===== config.mk =====
export PLATFORM = ihp-sg13g2
export DESIGN_NAME = flash_read_ctrl
export DESIGN_NICKNAME = d
export VERILOG_FILES = /design/src/rtl/flash_pkg.sv /design/src/rtl/flash_arbiter.sv /design/src/rtl/flash_read_ctrl.sv
export SDC_FILE = /design/constraint.sdc
export NUM_CORES = 1
export LEC_CHECK = 0
export BUFFER_PORTS_ARGS = -buffer_cell sg13g2_buf_4
export CAP_MARGIN = 20
export CORE_MARGIN = 20
export CORE_UTILIZATION = 60
export DETAILED_ROUTE_END_ITERATION = 8
export PLACE_DENSITY = 0.89
export SLEW_MARGIN = 20
export SYNTH_ARGS = -nofsm -noshare
export SYNTH_HDL_FRONTEND = slang
export SYNTH_SLANG_ARGS = --single-unit

===== constraint.sdc =====
create_clock -name clk -period 2.1 [get_ports clk]
set_clock_uncertainty 0.15 [all_clocks]
set_input_delay 0.21 -clock clk [delete_from_list [all_inputs] [get_ports clk]]
set_output_delay 0.21 -clock clk [all_outputs]
set_load 0.02 [all_outputs]

===== src/rtl/flash_pkg.sv =====
// Shared constants and state encoding for the serial-flash read controller.
// Latency: n/a (declarations only).
// Backpressure: n/a.
package flash_pkg;
   localparam logic [7:0] CmdRead  = 8'h03;
   localparam int         AddrBits = 24;
   localparam int         CmdBits  = 8;

   typedef enum logic [2:0] {
      Idle    = 3'd0,
      Command = 3'd1,
      Address = 3'd2,
      Data    = 3'd3,
      Gap     = 3'd4
   } flash_ctrl_state_e;
endpackage


===== src/rtl/flash_arbiter.sv =====
// Two-port request arbiter holding the one-hot grant; FLASH_READ_CTRL_ROUND_ROBIN_EN selects round-robin.
// Latency: win is combinational, gnt registers on the take strobe.
// Backpressure: losers keep req high and are reconsidered at the next take.
module flash_arbiter (
   input  logic       clk,
   input  logic       rst_n,
   input  logic [1:0] req,
   input  logic       take,
   input  logic       drop,
   output logic [1:0] win,
   output logic [1:0] gnt
);
`ifdef FLASH_READ_CTRL_ROUND_ROBIN_EN
   logic last_q;

   // With both requesting, the port not served last wins; resets favouring port 0.
   always_comb begin
      win = req;
      if (req == 2'b11) begin
         win = last_q ? 2'b01 : 2'b10;
      end
   end

   always_ff @(posedge clk or negedge rst_n) begin
      if (!rst_n) begin
         last_q <= 1'b1;
      end else if (take) begin
         last_q <= win[1];
      end
   end
`else
   always_comb begin
      win = req[0] ? 2'b01 : {req[1], 1'b0};
   end
`endif

   always_ff @(posedge clk or negedge rst_n) begin
      if (!rst_n) begin
         gnt <= 2'b00;
      end else if (take) begin
         gnt <= win;
      end else if (drop) begin
         gnt <= 2'b00;
      end
   end
endmodule


===== src/rtl/flash_read_ctrl.sv =====
// SPI READ (0x03) burst controller and 2-port arbiter for the P25Q32U; FLASH_READ_CTRL_ROUND_ROBIN_EN selects round-robin.
// Latency: first data_valid 40 cycles after the grant edge, then one byte every 8 cycles.
// Backpressure: none toward clients (every data_valid must be taken); pending requests wait in Idle.
module flash_read_ctrl
   import flash_pkg::*;
#(
   parameter int LenWidth = 8
) (
   input  logic                clk,
   input  logic                rst_n,
   input  logic [1:0]          req,
   input  logic [23:0]         addr0,
   input  logic [23:0]         addr1,
   input  logic [LenWidth-1:0] len0,
   input  logic [LenWidth-1:0] len1,
   output logic [1:0]          gnt,
   output logic                busy,
   output logic [7:0]          data,
   output logic                data_valid,
   output logic                done,
   output logic                cs_n,
   output logic                mosi,
   input  logic                miso
);
   localparam logic [2:0] StIdle    = Idle;
   localparam logic [2:0] StCommand = Command;
   localparam logic [2:0] StAddress = Address;
   localparam logic [2:0] StData    = Data;
   localparam logic [2:0] StGap     = Gap;

   logic [2:0]          state_q;
   logic [4:0]          bit_cnt_q;
   logic [LenWidth-1:0] byte_cnt_q;
   logic [AddrBits-1:0] addr_q;
   logic [7:0]          shift_q;
   logic [1:0]          win;
   logic                take;
   logic                last_byte;

   assign take      = (state_q == StIdle) && (req != 2'b00);
   assign last_byte = (state_q == StData) && (bit_cnt_q == 5'd8) && (byte_cnt_q == '0);

   flash_arbiter u_arb (
      .clk   (clk),
      .rst_n (rst_n),
      .req   (req),
      .take  (take),
      .drop  (last_byte),
      .win   (win),
      .gnt   (gnt)
   );

   always_ff @(posedge clk or negedge rst_n) begin
      if (!rst_n) begin
         state_q    <= StIdle;
         bit_cnt_q  <= '0;
         byte_cnt_q <= '0;
         addr_q     <= '0;
         shift_q    <= '0;
         busy       <= 1'b0;
         cs_n       <= 1'b1;
         mosi       <= 1'b0;
         data       <= '0;
         data_valid <= 1'b0;
         done       <= 1'b0;
      end else begin
         data_valid <= 1'b0;
         done       <= 1'b0;
         case (state_q)
            StIdle: begin
               if (take) begin
                  addr_q     <= win[1] ? addr1 : addr0;
                  byte_cnt_q <= win[1] ? len1 : len0;
                  busy       <= 1'b1;
                  cs_n       <= 1'b0;
                  mosi       <= CmdRead[7];
                  bit_cnt_q  <= 5'(CmdBits - 2);
                  state_q    <= StCommand;
               end
            end
            StCommand: begin
               mosi <= CmdRead[bit_cnt_q[2:0]];
               if (bit_cnt_q == 5'd0) begin
                  bit_cnt_q <= 5'(AddrBits - 1);
                  state_q   <= StAddress;
               end else begin
                  bit_cnt_q <= bit_cnt_q - 5'd1;
               end
            end
            StAddress: begin
               mosi <= addr_q[bit_cnt_q];
               if (bit_cnt_q == 5'd0) begin
                  state_q <= StData;
               end else begin
                  bit_cnt_q <= bit_cnt_q - 5'd1;
               end
            end
            StData: begin
               // A completed byte is published one edge after its 8th sample,
               // while that same edge already takes bit 7 of the next byte.
               mosi    <= 1'b0;
               shift_q <= {shift_q[6:0], miso};
               if (bit_cnt_q == 5'd8) begin
                  data       <= shift_q;
                  data_valid <= 1'b1;
                  bit_cnt_q  <= 5'd1;
                  if (byte_cnt_q == '0) begin
                     done    <= 1'b1;
                     cs_n    <= 1'b1;
                     state_q <= StGap;
                  end else begin
                     byte_cnt_q <= byte_cnt_q - 1'b1;
                  end
               end else begin
                  bit_cnt_q <= bit_cnt_q + 5'd1;
               end
            end
            StGap: begin
               busy    <= 1'b0;
               state_q <= StIdle;
            end
            default: begin
               state_q <= StIdle;
            end
         endcase
      end
   end
endmodule

==> results.tsv, run 1 <==
stage	metric	value	unit
status	status	finished with violations	
status	failing checks	max-fanout violations	
route	drt drc	0	
timing	Total Neg Setup Slack	0	ns
pwr	P_leak	197.2	nW
critical_path	CP required	2.16	ns
die	DIE AREA	0.02065	mm2
global_route	GRT Max-Usage Layer	Metal2	
logic_synthesis	predominant post-synthesis flop cell	dfrbpq_1	
cts	clock slew at reported path FFs	0.03	ns
logic_synthesis	Warnings, synthesis	1	
critical_path	Startpoint Class	flip-flop	
die	row count	26	
cts	Root Driver	buf_4	
critical_path	crit end category	flip-flop	
die	chip height	143.7	um
die	initial cell density of the core	0.6361	
run	maxcap violations	0	
cts	CTS Buf Count	17	
pwr	pwr/cell area	327.5	mW/mm2
logic_synthesis	Yosys reg bits	63	
global_route	global routing usage on Metal4	0	
logic_synthesis	most numerous cell in the Yosys netlist	mux2_1	
global_route	GR Util All Layers	0.09085	
timing	fin crit period	1.676	ns
critical_path	crit path kind	reg -> reg	
die	Die Width	143.7	um
layout	Inserted Diodes	0	
die	# IOs	84	
place	Port Buffer Count	83	
logic_synthesis	Syn Area/Cell	19.20	um2
global_route	largest net degree at the start of global routing	17	
timing	final cycle utilization of the critical path	0.7981	
place	Placed Area	0.007684	mm2
cts	TritonCTS clock tree	built	
logic_synthesis	Post-Syn Instances	336	
die	# Taps	0	
critical_path	critical path arrival	1.73	ns
timing	Fmax	596.7	MHz
die	core area	0.01014	mm2
hold_path	Hold Path Class	in -> reg	
global_route	initial antenna violation count	0	
route	DRT antenna net count	0	
timing	Pins Over Slew Limit	0	
layout	fin area	0.008147	mm2
pwr	Peak VDD IR	0.003240	V
logic_synthesis	Mapped Area	0.006452	mm2
cts	clk buf depth	2	
route	DR vias/cell	6.512	
timing	RSZ-0062 raised after global routing	false	
cts	Clk Latency, worst-skew pair	0.33	ns
place	gpl congestion	0.5530	
timing	Final Hold Vio Count	0	
route	mean routed wirelength per cell	29.32	um
cts	TritonCTS Sinks	63	
logic_synthesis	Seq/Total Area, Yosys	0.4784	
timing	max-fanout violation count	1	
timing	hold_ws	0.02436	ns
timing	final setup violation count	0	
cts	H-Tree Depth	4	
route	via count	2976	
layout	P&R area growth vs syn	26.27	%
logic_synthesis	Mapped Nets	405	
logic_synthesis	dominant cells by area after synthesis	dfrbpq_1, mux2_1, o21ai_1	
timing	Worst Max-Slew Pin Slew	0.3032	ns
critical_path	CP Max Fanout	8	
route	total iterations of the first detailed-routing run	4	
layout	# fillers	368	
layout	nets@finish	527	
global_route	global-route congestion overflow total	0	
global_route	first-pass GRT wire length	20650	um
place	Final HPWL DP	9948	um
logic_synthesis	most frequent cells after synthesis	mux2_1, dfrbpq_1, o21ai_1	
route	Routed Wire Length	13400	um
logic_synthesis	post-synth top area share	0.4784	
place	placed instance count	435	
layout	Non-Filler Instances	457	
timing	relative slew slack	0.8791	
layout	layout cell share with drive strength beyond 1	0.2341	
global_route	Global Route Metal2 Usage	0.2399	
route	drt initial violations	210	
global_route	vias in the first global route	3089	
logic_synthesis	count of different cell masters after synthesis	31	
global_route	GR Layer Usage Metal3	0.1357	
logic_synthesis	Synth area leader	dfrbpq_1	
[registers in the layout, indices dropped and copies added, names as in the netlist, 2 cells and up]
name        count
shift_q         8
byte_cnt_q      8
state_q         3
addr_q         24
data            8
u_arb.gnt       2
bit_cnt_q       5
[critical path, cell delays in order (launching register included)]
cell	delay [ns]
dfrbpq_1	0.25
nand3b_1	0.24
buf_1	0.19
a21o_1	0.13
a21o_1	0.18
buf_1	0.18
nor3_1	0.15
nand2b_1	0.10
[power breakdown]
group / internal [mW] / total (mW) / switching, mW
Clock: 0.574 / 0.903 / 0.329
Sequential: 1.61 / 1.61 / 0.00305
Combinational: 0.103 / 0.156 / 0.0528
[path summary, 6_finish.rpt]
check,from,slack [ns],cells past startpoint,to
setup reg to reg,state_q[1],0.42,7,byte_cnt_q[1]
max in group asynchronous,rst_n,0.90,5,addr_q[11]
hold / removal,addr1[7],0.02,3,addr_q[7]
hold reg to reg,busy,0.14,2,busy
min in group asynchronous,rst_n,0.32,2,byte_cnt_q[5]
setup / recovery,state_q[1],0.42,7,byte_cnt_q[1]
[repair_timing]
item	CTS	global route
endpoints found under the hold margin	4	0
hold buffers	4	0
resized for setup	0	0
setup buffers	0	0
[layout by cell type, fill, tap and decap left out, types with 6 or more instances in the layout]
cell type  synthesis  layout
nand2_1            7       7
buf_8              3      16
a21oi_1           21      21
buf_1              9      38
nand3_1            9       9
nand2b_1          13      13
nor3_1            13      13
nor2_1            16      16
mux2_1            78      78
o21ai_1           22      22
dfrbpq_1          63      63
inv_1             15      16
buf_4              4      84
and2_1             6       6
a21o_1             8       8
a22oi_1            9       9
[routing by layer]
layer   share of wire  wire [um]
Metal2           0.55       7329
Metal3           0.41       5557
Metal4          0.036        489
Metal5         0.0018         24
[cell families (layout without fill, tap and decap cells)]
family          after synthesis  after routing  synth area share
compound gates               62             62           0.09585
xor+xnor                      2              2          0.004500
buf+inv                      40            161           0.05540
flops                        63             63            0.4784
mux                          81             81            0.2371
simple gates                 88             88            0.1288
[stage by stage]
step	total power, mW	setup WS, ns	util
2_1_floorplan	1.675	0.8900	-
3_3_place_gp	1.769	0.5739	0.7576
3_5_place_dp	1.773	0.5176	0.7576
4_1_cts	2.675	0.4703	0.8032
5_1_grt	2.733	0.3296	0.8032
6_report	2.668	0.4240	0.8032
[area by class of cell]
| cell class | instances | area [um2] | share of cell area |
|---|---|---|---|
| clock buffers | 17 | 391.9 | 0.04811 |
| repair buffers | 128 | 1573 | 0.1931 |
| flip-flops and latches | 63 | 3086 | 0.3788 |
| inverters | 15 | 81.65 | 0.01002 |
| multi-input cells | 233 | 3008 | 0.3693 |
| clock inverters | 1 | 5.443 | 0.0006682 |
Power figures use the tool's default switching activity.
==> inputs of run 2 (changes only) <==
- ABC_AREA: unset -> 1
- CORE_UTILIZATION: 60 -> 55
- PLACE_DENSITY: 0.89 -> 0.83
- clock period: 2.1 -> 1.72 ns (I/O delays scaled with it)
==> results.tsv, run 2 <==
stage	metric	value	unit
status	status	finished with violations	
status	failing checks	max-fanout violations	
global_route	initial antenna violation count	0	
logic_synthesis	Post-Syn Instances	435	
logic_synthesis	Yosys reg bits	63	
route	Metal4 WL	997	um
logic_synthesis	count of different cell masters after synthesis	26	
layout	Inserted Diodes	0	
hold_path	Hold Crit Start	len1[1]	
layout	nets@finish	685	
cts	clk buf depth	2	
timing	fin crit period	1.645	ns
critical_path	critical path arrival	1.69	ns
die	DIE AREA	0.02138	mm2
pwr	pwr/cell area	714.7	mW/mm2
route	total iterations of the first detailed-routing run	4	
die	# IOs	84	
critical_path	crit end category	flip-flop	
place	gpl congestion	0.5355	
logic_synthesis	Warnings, synthesis	1	
layout	commonest cells after routing, fill and taps aside	buf_4, dfrbpq_1, o21ai_1	
route	DR vias/cell	6.073	
logic_synthesis	Mapped Nets	504	
cts	Root Driver	buf_4	
cts	TritonCTS Sinks	63	
route	drt initial violations	314	
place	Final HPWL DP	10230	um
pwr	P_leak	206.3	nW
logic_synthesis	Syn Area/Cell	14.26	um2
cts	H-Tree Depth	4	
critical_path	Startpoint Class	input port	
cts	Clk Latency, worst-skew pair	0.33	ns
global_route	largest net degree at the start of global routing	17	
cts	clock slew at reported path FFs	0.03	ns
timing	final setup violation count	0	
critical_path	R2R Path Start	byte_cnt_q[0]	
layout	largest reg by FF count	addr_q	
critical_path	R2R cell count	12	
route	drt drc	0	
timing	Fmax	607.9	MHz
global_route	first-pass GRT wire length	24870	um
layout	P&R area growth vs syn	43.39	%
timing	final cycle utilization of the critical path	0.9564	
timing	RSZ-0062 raised after global routing	false	
critical_path	crit path from	req[0]	
timing	hold_ws	0.02525	ns
critical_path	CP required	1.77	ns
route	Top Metal Used	Metal5	
critical_path	CP Max Fanout	8	
logic_synthesis	most frequent cells after synthesis	dfrbpq_1, o21ai_1, nor2_1	
timing	Pins Over Slew Limit	0	
timing	relative slew slack	0.8564	
timing	Worst Max-Slew Pin Slew	0.3601	ns
global_route	global-route congestion overflow total	0	
die	initial cell density of the core	0.5758	
timing	max-fanout violation count	1	
layout	layout cell share with drive strength beyond 1	0.2016	
run	maxcap violations	0	
route	Metal3 routed WL	5897	um
critical_path	Reg2Reg Setup Slack	0.11	ns
logic_synthesis	Seq/Total Area, Yosys	0.4974	
die	# Taps	0	
die	Die Width	146.2	um
timing	Total Neg Setup Slack	0	ns
route	routed length on Metal2	8778	um
logic_synthesis	dominant cells by area after synthesis	dfrbpq_1, o21ai_1, nor2_1	
layout	max FFs per register	24	
route	via count	3735	
place	Port Buffer Count	83	
die	core area	0.01078	mm2
global_route	vias in the first global route	3685	
hold_path	Hold Path Class	in -> reg	
logic_synthesis	post-synth top area share	0.4974	
logic_synthesis	predominant post-synthesis flop cell	dfrbpq_1	
die	chip height	146.2	um
die	row count	27	
cts	TritonCTS clock tree	built	
logic_synthesis	most numerous cell in the Yosys netlist	dfrbpq_1	
cts	CTS Buf Count	17	
pwr	Peak VDD IR	0.01062	V
timing	Final Hold Vio Count	0	
route	mean routed wirelength per cell	25.53	um
route	DRT antenna net count	0	
logic_synthesis	Synth area leader	dfrbpq_1	
logic_synthesis	Mapped Area	0.006205	mm2
layout	most common cell after layout, fill and taps aside	buf_4	
global_route	GR Util All Layers	0.1031	
critical_path	crit path kind	in -> reg	
route	Routed Wire Length	15700	um
critical_path	CP Capture Point	addr_q[19]	
critical_path	Worst R2R End	byte_cnt_q[4]	
-- run 2: cell count changes after synthesis, moves of 6 or more --
cell,delta
mux2_1,-77
nand2_1,+49
nor2_1,+41
o21ai_1,+40
inv_1,+28
a21oi_1,+19
nand2b_1,+15
nand3_1,+10
nand2_2,+6
nor3_1,-6
-- run 2: area by class of cell --
class,count,area (um2)
Sequential cell,63,3086
Timing Repair Buffer,181,2473
Inverter,46,255.8
Fill cell,394,1880
Clock inverter,1,5.443
Multi-Input combinational cell,307,2685
Clock buffer,17,391.9
-- run 2: worst min path at each step --
stage	endpoint	depth (start not counted)	slack [ns]
6_report	byte_cnt_q[1]	5	0.03
5_1_grt	byte_cnt_q[6]	5	0.02
4_1_cts	byte_cnt_q[2]	4	0.0006
3_5_place_dp	data[1]	2	0.14
3_3_place_gp	shift_q[7]	2	0.13
2_1_floorplan	addr_q[0]	0	0.12
-- run 2: timing repair --
| item | in CTS | in global routing |
|---|---|---|
| setup buffers | 0 | 2 |
| hold buffers | 56 | 0 |
| endpoints found under the setup margin | 0 | 9 |
| hold endpoints to repair | 33 | 0 |
| gates resized for setup | 0 | 4 |
-- run 2: routing by layer --
layer | GRT usage | vias to the layer above
Metal1 | - | 1835
Metal2 | 0.2933 | 1711
Metal3 | 0.1368 | 185
Metal4 | 0.002371 | 4
Metal5 | 0 | -
-- run 2: cells by family (layout without fill, tap and decap cells) --
logic type	Yosys count	count (layout)	synth area share
AOI/OAI and AO/OA	114	114	0.1719
DFF	63	63	0.4974
xor gates and xnor gates	4	4	0.009357
buffers and inverters	65	245	0.06989
and+or+nand+nor	188	188	0.2485
muxes	1	1	0.002924
-- run 2: per-stage QoR --
step           total power, mW  area (um2)  setup slack (ns)  std cells  utilization
6_report                 6.359        8898           0.07494        615       0.8256
5_1_grt                  6.680        8898          0.006723        615       0.8256
4_1_cts                  6.212        8872            0.1027        613       0.8232
3_5_place_dp             4.982        7561            0.1391        539       0.7015
3_3_place_gp             4.909        7561            0.2522        539       0.7015
2_1_floorplan            4.379        6205            0.4258        435            -
-- run 2: power by group --
part	total [mW]	switching [mW]	internal (mW)
clock network	1.12	0.416	0.702
logic	2.13	1.27	0.857
registers	3.12	0.297	2.82
-- run 2: critical path: stages --
cell	delay (ns)
dlygate4sd3_1	0.36
buf_4	0.08
nor2b_1	0.09
buf_8	0.11
buf_2	0.10
buf_1	0.16
nand2b_1	0.08
o21ai_1	0.04
dlygate4sd3_1	0.40
a21oi_1	0.09
==> inputs of run 3 (changes only) <==
- CORE_MARGIN: 20 -> 24
- REMOVE_ABC_BUFFERS: unset -> 1
==> results.tsv, run 3 (synthesis gave the netlist of run 2 again) <==
stage	metric	value	unit
timing	Setup WS post-layout	0.1631	ns
critical_path	slowest stage delay, CP	0.28	ns
place	Placed Area	0.007524	mm2
pwr	Peak VDD IR	0.007832	V
layout	layout cell share with drive strength beyond 1	0.1935	
layout	largest reg by FF count	addr_q	
global_route	initial antenna violation count	0	
layout	sequential cell area	0.003086	mm2
pwr	pwr/cell area	701.1	mW/mm2
layout	fin area	0.008865	mm2
layout	Multi-input gate area	0.002689	mm2
critical_path	Startpoint Class	flip-flop	
timing	RSZ-0062 raised after global routing	false	
route	Metal4 WL	1096	um
die	Die Width	154.2	um
global_route	largest net degree at the start of global routing	17	
die	DIE AREA	0.02378	mm2
critical_path	Reg2Reg Setup Slack	0.16	ns
hold_path	Hold Crit Start	len1[3]	
layout	max FFs per register	24	
cts	Clk Latency, worst-skew pair	0.33	ns
place	gpl congestion	0.5026	
critical_path	crit path kind	reg -> reg	
critical_path	CP required	1.77	ns
route	DR vias/cell	5.834	
run	maxcap violations	0	
route	total iterations of the first detailed-routing run	4	
timing	final setup violation count	0	
critical_path	Worst R2R End	bit_cnt_q[0]	
die	chip height	154.2	um
critical_path	Buf+Inv Stages, Crit Path	3	
cts	H-Tree Depth	4	
route	mean routed wirelength per cell	23.78	um
place	Port Buffer Count	83	
die	initial cell density of the core	0.5732	
die	# Taps	0	
critical_path	R2R cell count	9	
timing	fin crit period	1.557	ns
route	Routed Wire Length	14630	um
pwr	clock share of power	0.177	
place	Final HPWL DP	10360	um
global_route	GR Util All Layers	0.08794	
pwr	P_leak	204.9	nW
global_route	first-pass GRT wire length	23620	um
cts	clock slew at reported path FFs	0.03	ns
route	DRT antenna net count	0	
critical_path	crit end category	flip-flop	
route	Metal3 routed WL	5430	um
cts	Root Driver	buf_4	
pwr	Psw	1.879	mW
timing	Fmax	642.3	MHz
layout	commonest cells after routing, fill and taps aside	buf_4, dfrbpq_1, o21ai_1	
route	drt initial violations	256	
critical_path	critical path arrival	1.60	ns
layout	most common cell after layout, fill and taps aside	buf_4	
hold_path	worst hold endpoint	byte_cnt_q[3]	
pwr	Reg power frac	0.496	
pwr	Internal Pwr Total	4.336	mW
timing	max-fanout violation count	1	
timing	relative slew slack	0.8648	
timing	Final Hold Vio Count	0	
die	row count	27	
cts	CTS Buf Count	17	
route	drt drc	0	
critical_path	worst-path cell chain	nor2_2, nand2_2, nor2_2, inv_2, nor2_2, inv_2, o21ai_1, inv_2, o21ai_1	
critical_path	slowest CP cell	o21ai_1	
status	status	finished with violations	
route	via count	3588	
global_route	global-route congestion overflow total	0	
layout	# fillers	423	
critical_path	crit path from	bit_cnt_q[1]	
status	failing checks	max-fanout violations	
timing	final cycle utilization of the critical path	0.9052	
route	routed length on Metal2	8064	um
pwr	share of total power in combinational logic	0.327	
cts	TritonCTS clock tree	built	
die	# IOs	84	
critical_path	R2R Path Start	bit_cnt_q[1]	
timing	Worst Max-Slew Pin Slew	0.3389	ns
die	core area	0.01083	mm2
pwr	switching share of power	0.3024	
critical_path	CP Max Fanout	8	
layout	P&R area growth vs syn	42.87	%
layout	Inserted Diodes	0	
layout	nets@finish	685	
global_route	vias in the first global route	3529	
timing	Pins Over Slew Limit	0	
hold_path	hold path depth	4	
critical_path	Crit path max-delay family	simple AND/OR/NAND/NOR gates	
cts	clk buf depth	2	
place	Post-Place Setup Slack	0.1504	ns
hold_path	Hold Path Class	in -> reg	
cts	TritonCTS Sinks	63	
-- run 3: cell count changes in the layout (fill, tap and decap cells not counted), sizes merged --
cell,previous run,this run
buf,142,141
dlygate4sd3,56,57
-- run 3: per-stage QoR --
stage	cells	utilization	TNS, ns	power (mW)	hold slack, ns
global route	615	0.8188	0	6.594	0.01518
floorplan	416	-	-11.69	4.279	0.1176
CTS	614	0.8177	0	6.172	0.004425
detailed placement	539	0.6950	0	4.960	0.1339
finish	615	0.8188	0	6.216	0.02926
global placement	539	0.6950	0	4.866	0.1288
-- run 3: repair_timing --
action	4_1_cts	5_1_grt
gates resized for setup	0	2
hold endpoints to repair	31	0
setup buffers	0	1
endpoints found under the setup margin	0	6
hold buffers	57	0
-- run 3: power groups by stage --
stage,registers (mW),clock network [mW],logic [mW]
2_1_floorplan,3.08,0,1.20
3_3_place_gp,3.08,0,1.79
3_5_place_dp,3.10,0,1.86
4_1_cts,3.08,1.13,1.96
5_1_grt,3.13,1.20,2.27
6_report,3.08,1.10,2.03
-- run 3: final cells by class --
cell class	instances	area share
Timing Repair Buffer	181	0.2749
Clock buffer	17	0.04421
Clock inverter	1	0.0006140
Sequential cell	63	0.3481
Inverter	46	0.02886
Multi-Input combinational cell	307	0.3033
-- run 3: how the worst max path moves through the flow --
| stage | end | slack, ns | cells after the start |
|---|---|---|---|
| floorplan | byte_cnt_q[0] | -0.69 | 7 |
| global placement | byte_cnt_q[0] | 0.23 | 9 |
| detailed placement | byte_cnt_q[3] | 0.15 | 12 |
| CTS | addr_q[19] | 0.08 | 8 |
| global route | mosi | 0.05 | 13 |
| finish | bit_cnt_q[0] | 0.16 | 9 |
-- run 3: worst min-delay path, cell delays in order --
cell,delay [ns]
buf_4,0.06
a21oi_1,0.07
a21o_1,0.12
o21ai_1,0.05
-- run 3: per-layer routing --
metal	share of wire	GRT usage
Metal2	0.55	0.2474
Metal3	0.37	0.1153
Metal4	0.075	0.004200
Metal5	0.0024	0.0007485
